===== src/rtl/tt_um_watbulb_fifo_exerciser_if.sv =====
// Pin bundle between the FIFO exerciser and the FIFO tile it drives.
// ui_in carries the FIFO's {empty, full, dat_out}; uo_out carries {rd_en, wr_en, data/status}.
interface tt_um_watbulb_fifo_exerciser_if;
  logic [7:0] ui_in;
  logic [7:0] uo_out;

  modport master (input ui_in, output uo_out);
  modport slave (output ui_in, input uo_out);
endinterface


===== src/rtl/tt_um_watbulb_fifo_exerciser.sv =====
// Fill/drain exerciser for the 6-bit FIFO tile: paced gap/strobe traffic with an
// incrementing pattern, capacity/order/flag checks and a saturating error count.
module tt_um_watbulb_fifo_exerciser #(
  parameter int EXP_DEPTH = 3,
  parameter int MAX_OPS   = 8,
  parameter int ROUNDS    = 4
) (
  input  logic                                  clk,
  input  logic                                  rst_n,
  tt_um_watbulb_fifo_exerciser_if.master        bus
);

  localparam int CNT_MAX = (MAX_OPS > EXP_DEPTH) ? MAX_OPS : EXP_DEPTH;
  localparam int CNT_W   = $clog2(CNT_MAX + 1);
  localparam int RND_W   = $clog2(ROUNDS + 1);
  localparam logic [CNT_W-1:0] EXP_C    = CNT_W'(EXP_DEPTH);
  localparam logic [CNT_W-1:0] MAX_C    = CNT_W'(MAX_OPS);
  localparam logic [RND_W-1:0] LAST_RND = RND_W'(ROUNDS - 1);

  typedef enum logic [1:0] {FILL, DRAIN, DONE} state_t;

  state_t           state_q;
  logic             strobe_q;
  logic             rd_pend_q;
  logic [5:0]       wr_val_q;
  logic [5:0]       rd_val_q;
  logic [CNT_W-1:0] wr_cnt_q;
  logic [CNT_W-1:0] rd_cnt_q;
  logic [RND_W-1:0] round_q;
  logic [3:0]       err_q;
  logic [7:0]       uo_q;

  logic       fifo_empty, fifo_full;
  logic [5:0] fifo_rdata;
  logic       flag_err, data_err, fill_exit, fill_err, drain_exit, drain_err;
  logic [1:0] n_inc;
  logic [3:0] err_nxt;

  function automatic logic [3:0] sat_add(input logic [3:0] a, input logic [1:0] b);
    logic [4:0] s;
    s = {1'b0, a} + {3'b000, b};
    return s[4] ? 4'hF : s[3:0];
  endfunction

  // pass is only meaningful once the run is complete
  function automatic logic [5:0] status(input logic done, input logic [3:0] err);
    return {done, done & (err == 4'd0), err};
  endfunction

  assign fifo_empty = bus.ui_in[7];
  assign fifo_full  = bus.ui_in[6];
  assign fifo_rdata = bus.ui_in[5:0];
  assign bus.uo_out = uo_q;

  always_comb begin
    flag_err   = fifo_full & fifo_empty;
    data_err   = rd_pend_q & (fifo_rdata != rd_val_q);
    fill_exit  = fifo_full | (wr_cnt_q == MAX_C);
    fill_err   = fifo_full ? (wr_cnt_q != EXP_C) : (wr_cnt_q == MAX_C);
    drain_exit = fifo_empty | (rd_cnt_q == MAX_C);
    drain_err  = fifo_empty ? (rd_cnt_q != wr_cnt_q) : (rd_cnt_q == MAX_C);
    n_inc      = {1'b0, flag_err};
    if (state_q == FILL) n_inc = n_inc + {1'b0, fill_err};
    else                 n_inc = n_inc + {1'b0, data_err} + {1'b0, drain_err};
    err_nxt    = sat_add(err_q, n_inc);
  end

  always_ff @(posedge clk) begin
    if (!rst_n) begin
      state_q   <= FILL;
      strobe_q  <= 1'b0;
      rd_pend_q <= 1'b0;
      wr_val_q  <= '0;
      rd_val_q  <= '0;
      wr_cnt_q  <= '0;
      rd_cnt_q  <= '0;
      round_q   <= '0;
      err_q     <= '0;
      uo_q      <= '0;
    end else begin
      case (state_q)
        DONE: uo_q <= {2'b00, status(1'b1, err_q)};
        default: begin
          if (strobe_q) begin
            strobe_q <= 1'b0;
            uo_q     <= {2'b00, status(1'b0, err_q)};
          end else begin
            err_q <= err_nxt;
            if (state_q == FILL) begin
              if (fill_exit) begin
                state_q <= DRAIN;
                uo_q    <= {2'b00, status(1'b0, err_nxt)};
              end else begin
                strobe_q <= 1'b1;
                uo_q     <= {2'b01, wr_val_q};
                wr_val_q <= wr_val_q + 6'd1;
                wr_cnt_q <= wr_cnt_q + CNT_W'(1);
              end
            end else begin
              // the read strobe two cycles back has its data on the pins now
              rd_pend_q <= 1'b0;
              if (rd_pend_q) rd_val_q <= rd_val_q + 6'd1;
              if (drain_exit) begin
                wr_cnt_q <= '0;
                rd_cnt_q <= '0;
                round_q  <= round_q + RND_W'(1);
                state_q  <= (round_q == LAST_RND) ? DONE : FILL;
                uo_q     <= {2'b00, status(round_q == LAST_RND, err_nxt)};
              end else begin
                strobe_q  <= 1'b1;
                rd_pend_q <= 1'b1;
                rd_cnt_q  <= rd_cnt_q + CNT_W'(1);
                uo_q      <= {2'b10, status(1'b0, err_nxt)};
              end
            end
          end
        end
      endcase
    end
  end

endmodule

===== src/flat_wrapper.sv =====
// flat-port wrapper written by rule: the top's interface ports become plain ports
module tt_um_watbulb_fifo_exerciser_flat 
#(
  parameter int EXP_DEPTH = 3,
  parameter int MAX_OPS   = 8,
  parameter int ROUNDS    = 4
)
  (clk, rst_n, bus_ui_in, bus_uo_out);
  tt_um_watbulb_fifo_exerciser_if bus_i ();
  input  logic clk;
  input  logic rst_n;
  input wire logic [$bits(bus_i.ui_in)-1:0] bus_ui_in;
  output wire logic [$bits(bus_i.uo_out)-1:0] bus_uo_out;
  assign bus_i.ui_in = bus_ui_in;
  assign bus_uo_out = bus_i.uo_out;
  tt_um_watbulb_fifo_exerciser #(.EXP_DEPTH(EXP_DEPTH), .MAX_OPS(MAX_OPS), .ROUNDS(ROUNDS)) u_core (.clk(clk), .rst_n(rst_n), .bus(bus_i));
endmodule

===== config.mk =====
export PLATFORM = ihp-sg13g2
export DESIGN_NAME = tt_um_watbulb_fifo_exerciser_flat
export DESIGN_NICKNAME = d
export VERILOG_FILES = /design/src/rtl/tt_um_watbulb_fifo_exerciser_if.sv /design/src/rtl/tt_um_watbulb_fifo_exerciser.sv /design/src/flat_wrapper.sv
export SDC_FILE = /design/constraint.sdc
export NUM_CORES = 1
export LEC_CHECK = 0
export BUFFER_PORTS_ARGS = -buffer_cell sg13g2_buf_2
export CORE_MARGIN = 20
export CORE_UTILIZATION = 50
export CTS_BUF_LIST = sg13g2_buf_8
export DETAILED_ROUTE_END_ITERATION = 12
export PLACE_DENSITY = 0.66
export SKIP_CTS_REPAIR_TIMING = 1
export SYNTH_ARGS = -nofsm -noshare
export SYNTH_HDL_FRONTEND = slang
export SYNTH_SLANG_ARGS = --single-unit

===== constraint.sdc =====
create_clock -name clk -period 3.6 [get_ports clk]
set_clock_uncertainty 0.2 [all_clocks]
set_input_delay 0.54 -clock clk [delete_from_list [all_inputs] [get_ports clk]]
set_output_delay 0.54 -clock clk [all_outputs]
set_load 0.02 [all_outputs]

==> results.sh, run 1 <==
export IMPL_outcome="complete, no violations"
export IMPL_reg2regPathDepth=8
export IMPL_start_util_pct=52.2
export IMPL_syn_area_per_cell_um2=16.0
export IMPL_setup_violations=0
export IMPL_placed_area_um2=4440
export IMPL_clk_latency_ns=0.17
export IMPL_antenna_left=0
export IMPL_place_hpwl_mm=4.94
export IMPL_synth_distinct_cells=33
export IMPL_drv_fanout=0
export IMPL_critPathKind="input port to flip-flop"
export IMPL_track_usage_pct=5.44
export IMPL_final_util_pct=59.7
export IMPL_coreArea_um2=7800
export IMPL_max_vdd_ir_drop_v=0.00183
export IMPL_power_internal_uw=856
export IMPL_regToRegStartpoint="u_core.rd_cnt_q[0]"
export IMPL_synth_seq_cells=39
export IMPL_num_rows=23
export IMPL_worst_slew_pin_slew_ns=0.335
export IMPL_initialDrtViolationCount=69
export IMPL_cts_root_buf="buf_8"
export IMPL_nFillCells=447
export IMPL_syn_to_final_growth_pct=14.5
export IMPL_hold_depth=2
export IMPL_p_leak_nw=209
export IMPL_antenna_diode_count=0
export IMPL_holdCritStartpoint="u_core.rd_pend_q"
export IMPL_cts_buffer_depth=2
export IMPL_portBuffers=17
export IMPL_clock_sinks=39
export IMPL_drt_pass1_iterations=4
export IMPL_viasPerCell=5.63
export IMPL_synth_area_um2=4070
export IMPL_period_needed_ns=1.98
export IMPL_dr_total_vias=1803
export IMPL_well_tap_count=0
export IMPL_drive_gt1_share_pct=10.0
export IMPL_cts_made_buffers=9
export IMPL_p_seq_share_pct=60.4
export IMPL_postLayoutCellArea_um2=4660
export IMPL_fp_dieH_um=130
export IMPL_die_w_um=130
export IMPL_final_hold_violation_count=0
export IMPL_antenna_found_initial=0
export IMPL_arrival_ns=1.81
export IMPL_ys_seq_area_share_pct=46.9
export IMPL_dieArea_um2=17000
export IMPL_yosysWarnings=1
export IMPL_ys_flop_type="dfrbpq_1"
export IMPL_routed_wl_mm=6.31
export IMPL_cp_start_kind="input port"
export IMPL_swShare_pct=19.2
export IMPL_grt_pass1_wl_mm=10.5
export IMPL_p_clk_share_pct=27.6
export IMPL_grt_pass1_vias=1880
export IMPL_crit_fanout=3
export IMPL_cts_tree="built"
export IMPL_netSwitchingPower_uw=203
export IMPL_p_comb_share_pct=12.0
export IMPL_worst_ep_required_time_ns=3.43
export IMPL_setup_tns_ns=0
export IMPL_clk_pin_slew_ns=0.03
export IMPL_gp_congestion=0.498
export IMPL_rsz0062_at_grt="no"
export IMPL_syn_inst=254
export IMPL_maxCapViolCount=0
export IMPL_fin_nets=331
export IMPL_drt_drc_violations_left=0
export IMPL_grt_ovfl_total=0
export IMPL_drv_slew=0
export IMPL_grt_max_degree=9
export IMPL_power_density_nw_per_um2=227
export IMPL_ctsHtreeMaxLevel=3
export IMPL_max_freq_ghz=0.506
export IMPL_io_pins=18
export IMPL_hold_path_class="flip-flop to flip-flop"
export IMPL_period_share_pct=54.9
export IMPL_wl_per_cell_um=19.7
export IMPL_setup_worst_path_end_class="flip-flop"
export IMPL_cp_startpoint="bus_ui_in[5]"
export IMPL_max_slew_margin_pct=86.6
export IMPL_r2r_setup_slack_ns=1.76
[layout by cell type, fill, tap and decap left out, drive strengths merged]
master | netlist | final
inv | 15 | 16
or3 | 1 | 1
xnor2 | 11 | 11
or2 | 2 | 2
nand2 | 16 | 16
nand2b | 4 | 4
xor2 | 20 | 20
a21oi | 19 | 19
mux2 | 2 | 2
o21ai | 15 | 15
a22oi | 4 | 4
nor2 | 44 | 44
and3 | 3 | 3
dfrbpq | 39 | 39
tiehi | 1 | 39
nor3 | 5 | 5
nor4 | 5 | 5
a221oi | 3 | 3
a21o | 3 | 3
nand3 | 12 | 12
and2 | 5 | 5
nand4 | 11 | 11
buf | 7 | 34
nor2b | 3 | 3
or4 | 1 | 1
and4 | 3 | 3
[cell families (layout without fill, tap and decap cells)]
logic type      Yosys count  after routing  synth area share [%]
xor+xnor                 31             31                  11.1
compound gates           44             44                  10.8
mux                       2              2                 0.892
other cells               1             39                 0.178
buf+inv                  22             50                  4.82
flops                    39             39                  46.9
simple gates            115            115                  25.3
[per-stage QoR]
step / std cells / power [mW] / setup slack (ns) / hold WS (ns)
floorplan: 292 / 0.743 / 1.71 / 0.0975
global placement: 310 / 0.770 / 1.48 / 0.121
detailed placement: 310 / 0.771 / 1.45 / 0.125
CTS: 320 / 1.07 / 1.63 / 0.132
global route: 320 / 1.10 / 1.52 / 0.163
finish: 320 / 1.06 / 1.62 / 0.131
[per-layer routing]
layer   up-vias  routed length, um  GRT usage (%)
Metal1      993                  -              -
Metal2      798               3400           13.9
Metal3       12               2830           8.57
Metal4        0                 76              0
Metal5        -                  0              0
[worst max-delay path, stage by stage]
cell and delay [ns]:
buf_2 0.06, xor2_1 0.09, nor4_1 0.24, a21oi_1 0.15
or4_1 0.25, and3_1 0.12, mux2_1 0.14, nand3_1 0.12
o21ai_1 0.11
[synthesized netlist by cell type, types with 3 or more instances]
cell,number,share of area (%)
nand2b_1,4,0.89
nor4_1,4,1.1
a21oi_1,18,4.0
o21ai_1,15,3.3
nor2b_1,3,0.67
dfrbpq_1,39,47
and2_1,5,1.1
a22oi_1,4,1.1
nor2_1,43,7.7
xor2_1,20,7.1
nor3_1,3,0.67
nand2_1,16,2.9
nand4_1,11,2.9
nand3_1,12,2.7
a21o_1,3,0.94
xnor2_1,11,3.9
and3_1,3,0.94
inv_1,15,2.0
a221oi_1,3,1.1
buf_8,3,1.7
[power groups by stage]
| stage | clock, mW | sequential, mW | combinational [mW] |
|---|---|---|---|
| final | 0.292 | 0.640 | 0.127 |
| after global routing | 0.319 | 0.642 | 0.142 |
| after CTS | 0.300 | 0.640 | 0.127 |
| after detailed placement | 0 | 0.645 | 0.126 |
| after global placement | 0 | 0.645 | 0.125 |
| after floorplan | 0 | 0.644 | 0.0989 |
[area by class of cell]
type	count	area, um2	area share [%]
clock inverters	1	5.44	0.117
flip-flops and latches	39	1910	41.0
repair buffers	25	212	4.55
tie cells	39	283	6.07
multi-input cells	192	1960	42.0
clock buffers	9	212	4.55
inverters	15	81.6	1.75
[sequential cells by signal, summed over array words and instances, names as in the netlist]
register           cells
u_core.wr_cnt_q        4
u_core.bus.uo_out      8
u_core.state_q         2
u_core.wr_val_q        6
u_core.round_q         3
u_core.strobe_q        1
u_core.rd_cnt_q        4
u_core.rd_pend_q       1
u_core.rd_val_q        6
u_core.err_q           4
[final timing paths]
check,to
max reg2reg,u_core.bus.uo_out[2]
min reg2reg,u_core.rd_pend_q
max,u_core.err_q[1]
min,u_core.rd_pend_q
(Power assumes the default switching activity.)
==> run 2, diff against run 1 <==
- ABC_AREA: unset -> 1
- PLACE_DENSITY: 0.66 -> 0.69
- clock period: 3.6 -> 1.6 ns (I/O delays scaled with it)
==> run 2 against run 1 <==
The run now ends with negative setup slack unresolved. Sequential power rose to 2.6 times the previous value. Die area down 2.9%. Combinational power rose to 7.6 times the previous value. Sequential share of layout area down 2.5 points. Largest power group unchanged. Largest cell class is now flip-flops and latches. Area after synthesis down 4.1%. Clock-buffer cell count unchanged. Non-clock buffer count up 39. Sequential cell count unchanged. Core utilization up 8.5 points. First-iteration DRC count down 33%. Critical endpoint is now u_core.err_q[0]. Routed wire length down 1.3%. Global-route usage up 0.38 points.
==> results.sh, run 2 <==
export IMPL_outcome="finished, violations left"
export IMPL_violations="negative setup slack"
export IMPL_dr_total_vias=1942
export IMPL_antenna_diode_count=0
export IMPL_antenna_left=0
export IMPL_grt_use_metal2_pct=14.6
export IMPL_grtUsagemetal3_pct=9.31
export IMPL_period_needed_ns=1.78
export IMPL_grt_pass1_vias=2014
export IMPL_crit_fanout=4
export IMPL_largest_reg_flops=8
export IMPL_finalNonFillerCells=396
export IMPL_clock_sinks=39
export IMPL_multi_input_area_um2=1790
export IMPL_synth_most_common_cell="nor2_1"
export IMPL_drt_drc_violations_left=0
export IMPL_start_util_pct=53.4
export IMPL_nFillCells=392
export IMPL_synth_area_top_cells="dfrbpq_1, nor2_1, nand2_1"
export IMPL_cts_tree="built"
export IMPL_ctsHtreeMaxLevel=3
export IMPL_io_pins=18
export IMPL_maxCapViolCount=0
export IMPL_fin_nets=401
export IMPL_syn_area_per_cell_um2=13.9
export IMPL_cts_root_buf="buf_8"
export IMPL_drv_fanout=0
export IMPL_max_slew_margin_pct=90.7
export IMPL_dieArea_um2=16500
export IMPL_setup_tns_ns=-1.44
export IMPL_hold_depth=1
export IMPL_initialDrtViolationCount=46
export IMPL_r2r_setup_slack_ns=-0.18
export IMPL_final_hold_violation_count=0
export IMPL_synth_distinct_cells=25
export IMPL_grt_max_degree=9
export IMPL_yosys_area_share_simple_pct=31.3
export IMPL_busiest_layer="Metal2"
export IMPL_gp_congestion=0.481
export IMPL_max_freq_ghz=0.561
export IMPL_reg2regPathDepth=15
export IMPL_syn_to_final_growth_pct=27.7
export IMPL_final_common_cell="inv_1"
export IMPL_critPathKind="flip-flop to flip-flop"
export IMPL_setup_worst_path_end_class="flip-flop"
export IMPL_synth_comb_area_leader="simple AND/OR/NAND/NOR gates"
export IMPL_rsz0062_at_grt="yes"
export IMPL_dp_cells=378
export IMPL_ys_seq_area_share_pct=49.0
export IMPL_synth_compound_area_share_pct=9.53
export IMPL_hold_path_class="flip-flop to flip-flop"
export IMPL_regToRegStartpoint="u_core.rd_cnt_q[1]"
export IMPL_power_density_nw_per_um2=661
export IMPL_synth_seq_cells=39
export IMPL_die_w_um=128
export IMPL_period_share_pct=111
export IMPL_min_to="u_core.round_q[2]"
export IMPL_grt_ovfl_total=0
export IMPL_wl_per_cell_um=15.7
export IMPL_synth_area_leader_cell="dfrbpq_1"
export IMPL_max_vdd_ir_drop_v=0.00946
export IMPL_antenna_found_initial=0
export IMPL_drt_pass1_iterations=4
export IMPL_setup_ws_ns=-0.183
export IMPL_worst_ep_required_time_ns=1.45
export IMPL_worst_slew_pin_slew_ns=0.233
export IMPL_ys_flop_type="dfrbpq_1"
export IMPL_gr_usage_metal4_pct=0
export IMPL_synth_top_cell_area_share_pct=49.0
export IMPL_reg2reg_to="u_core.err_q[0]"
export IMPL_portBuffers=17
export IMPL_yosysWarnings=1
export IMPL_p_leak_nw=164
export IMPL_arrival_ns=1.63
export IMPL_setup_violations=10
export IMPL_fp_dieH_um=128
export IMPL_coreArea_um2=7300
export IMPL_final_cell_mix="inv_1, buf_1, nor2_1"
export IMPL_clk_latency_ns=0.17
export IMPL_cp_start_kind="flip-flop"
export IMPL_well_tap_count=0
export IMPL_synthTopCellsByCount="nor2_1, nand2_1, inv_1, dfrbpq_1, a21oi_1"
export IMPL_synth_xor_area_share_pct=3.35
export IMPL_cts_buffer_depth=2
export IMPL_muxShareOfSynthArea_pct=0
export IMPL_clk_pin_slew_ns=0.03
export IMPL_seqCellArea_um2=1920
export IMPL_num_rows=22
export IMPL_track_usage_pct=5.83
export IMPL_drive_gt1_share_pct=16.7
export IMPL_drv_slew=0
export IMPL_viasPerCell=4.90
export IMPL_holdCritStartpoint="u_core.round_q[2]"
export IMPL_cts_made_buffers=9
export IMPL_syn_inst=281
export IMPL_grt_pass1_wl_mm=10.7
export IMPL_routed_wl_mm=6.24
export IMPL_synth_area_um2=3900
export IMPL_place_hpwl_mm=4.93
## run 2: cell count changes in the layout (fill, tap and decap cells not counted), moves of 8 or more
| cell | previous run | this run |
|---|---|---|
| buf_1 | 8 | 44 |
| inv_1 | 16 | 45 |
| nand2_1 | 16 | 38 |
| xor2_1 | 20 | 2 |
| nor3_1 | 3 | 16 |
| nand4_1 | 11 | 1 |
| nor2_2 | 1 | 10 |
| nand2_2 | 0 | 8 |
## run 2: cells by family after synthesis
group | Yosys count
simple gates | 148
other cells | 1
buf+inv | 46
compound gates | 38
flops | 39
xor+xnor | 9
## run 2: worst max-delay path by stage
| stage | from | endpoint | slack (ns) | cells after the start |
|---|---|---|---|---|
| after floorplan | u_core.rd_cnt_q[3] | u_core.err_q[1] | -0.02 | 13 |
| after global placement | bus_ui_in[2] | u_core.err_q[1] | -0.18 | 16 |
| after detailed placement | bus_ui_in[2] | u_core.err_q[1] | -0.24 | 16 |
| after CTS | u_core.rd_cnt_q[3] | u_core.err_q[1] | -0.20 | 11 |
| after global routing | u_core.wr_cnt_q[1] | u_core.bus.uo_out[0] | -0.36 | 12 |
| final | u_core.rd_cnt_q[1] | u_core.err_q[0] | -0.18 | 15 |
## run 2: critical path, stage by stage, from the launching register on
cell	delay, ns
dfrbpq_2	0.18
buf_1	0.07
nor2_1	0.06
nand3_1	0.08
nand2_1	0.06
nand2_1	0.07
nand2_2	0.04
nand2_1	0.06
nand2b_1	0.05
nand3_1	0.09
nand2_2	0.05
nand2_2	0.05
o21ai_1	0.17
nand3_1	0.19
a21o_1	0.17
a21oi_2	0.05
## run 2: stage by stage
step	cell area, um2	hold WS (ns)	total power, mW	util (%)	setup WS, ns
floorplan	4180	0.0624	2.28	-	-0.0185
global placement	4650	0.0797	2.56	63.6	-0.180
detailed placement	4650	0.0880	2.58	63.6	-0.240
CTS	4900	0.0928	3.28	67.0	-0.197
global route	4980	0.108	3.50	68.2	-0.358
finish	4980	0.0897	3.29	68.2	-0.183
## run 2: layout make-up
class	count	area share, %
clock buffer	9	4.26
clock inverter	7	0.764
inverter	43	4.88
multi-input combinational	195	35.9
sequential	39	38.5
tie	39	5.68
timing repair buffer	64	10.0
## run 2: layer usage
layer	part of all wire (%)	vias up	routed length [um]
Metal3	43	28	2660
Metal1	-	1115	-
Metal2	55	799	3430
Metal4	2.4	0	148
Metal5	0	-	0
## run 2: power breakdown
part | switching (mW) | total (mW) | internal [mW]
Sequential | 0.0719 | 1.65 | 1.57
Clock | 0.260 | 0.686 | 0.426
Combinational | 0.573 | 0.962 | 0.389
Total | 0.905 | 3.29 | 2.39
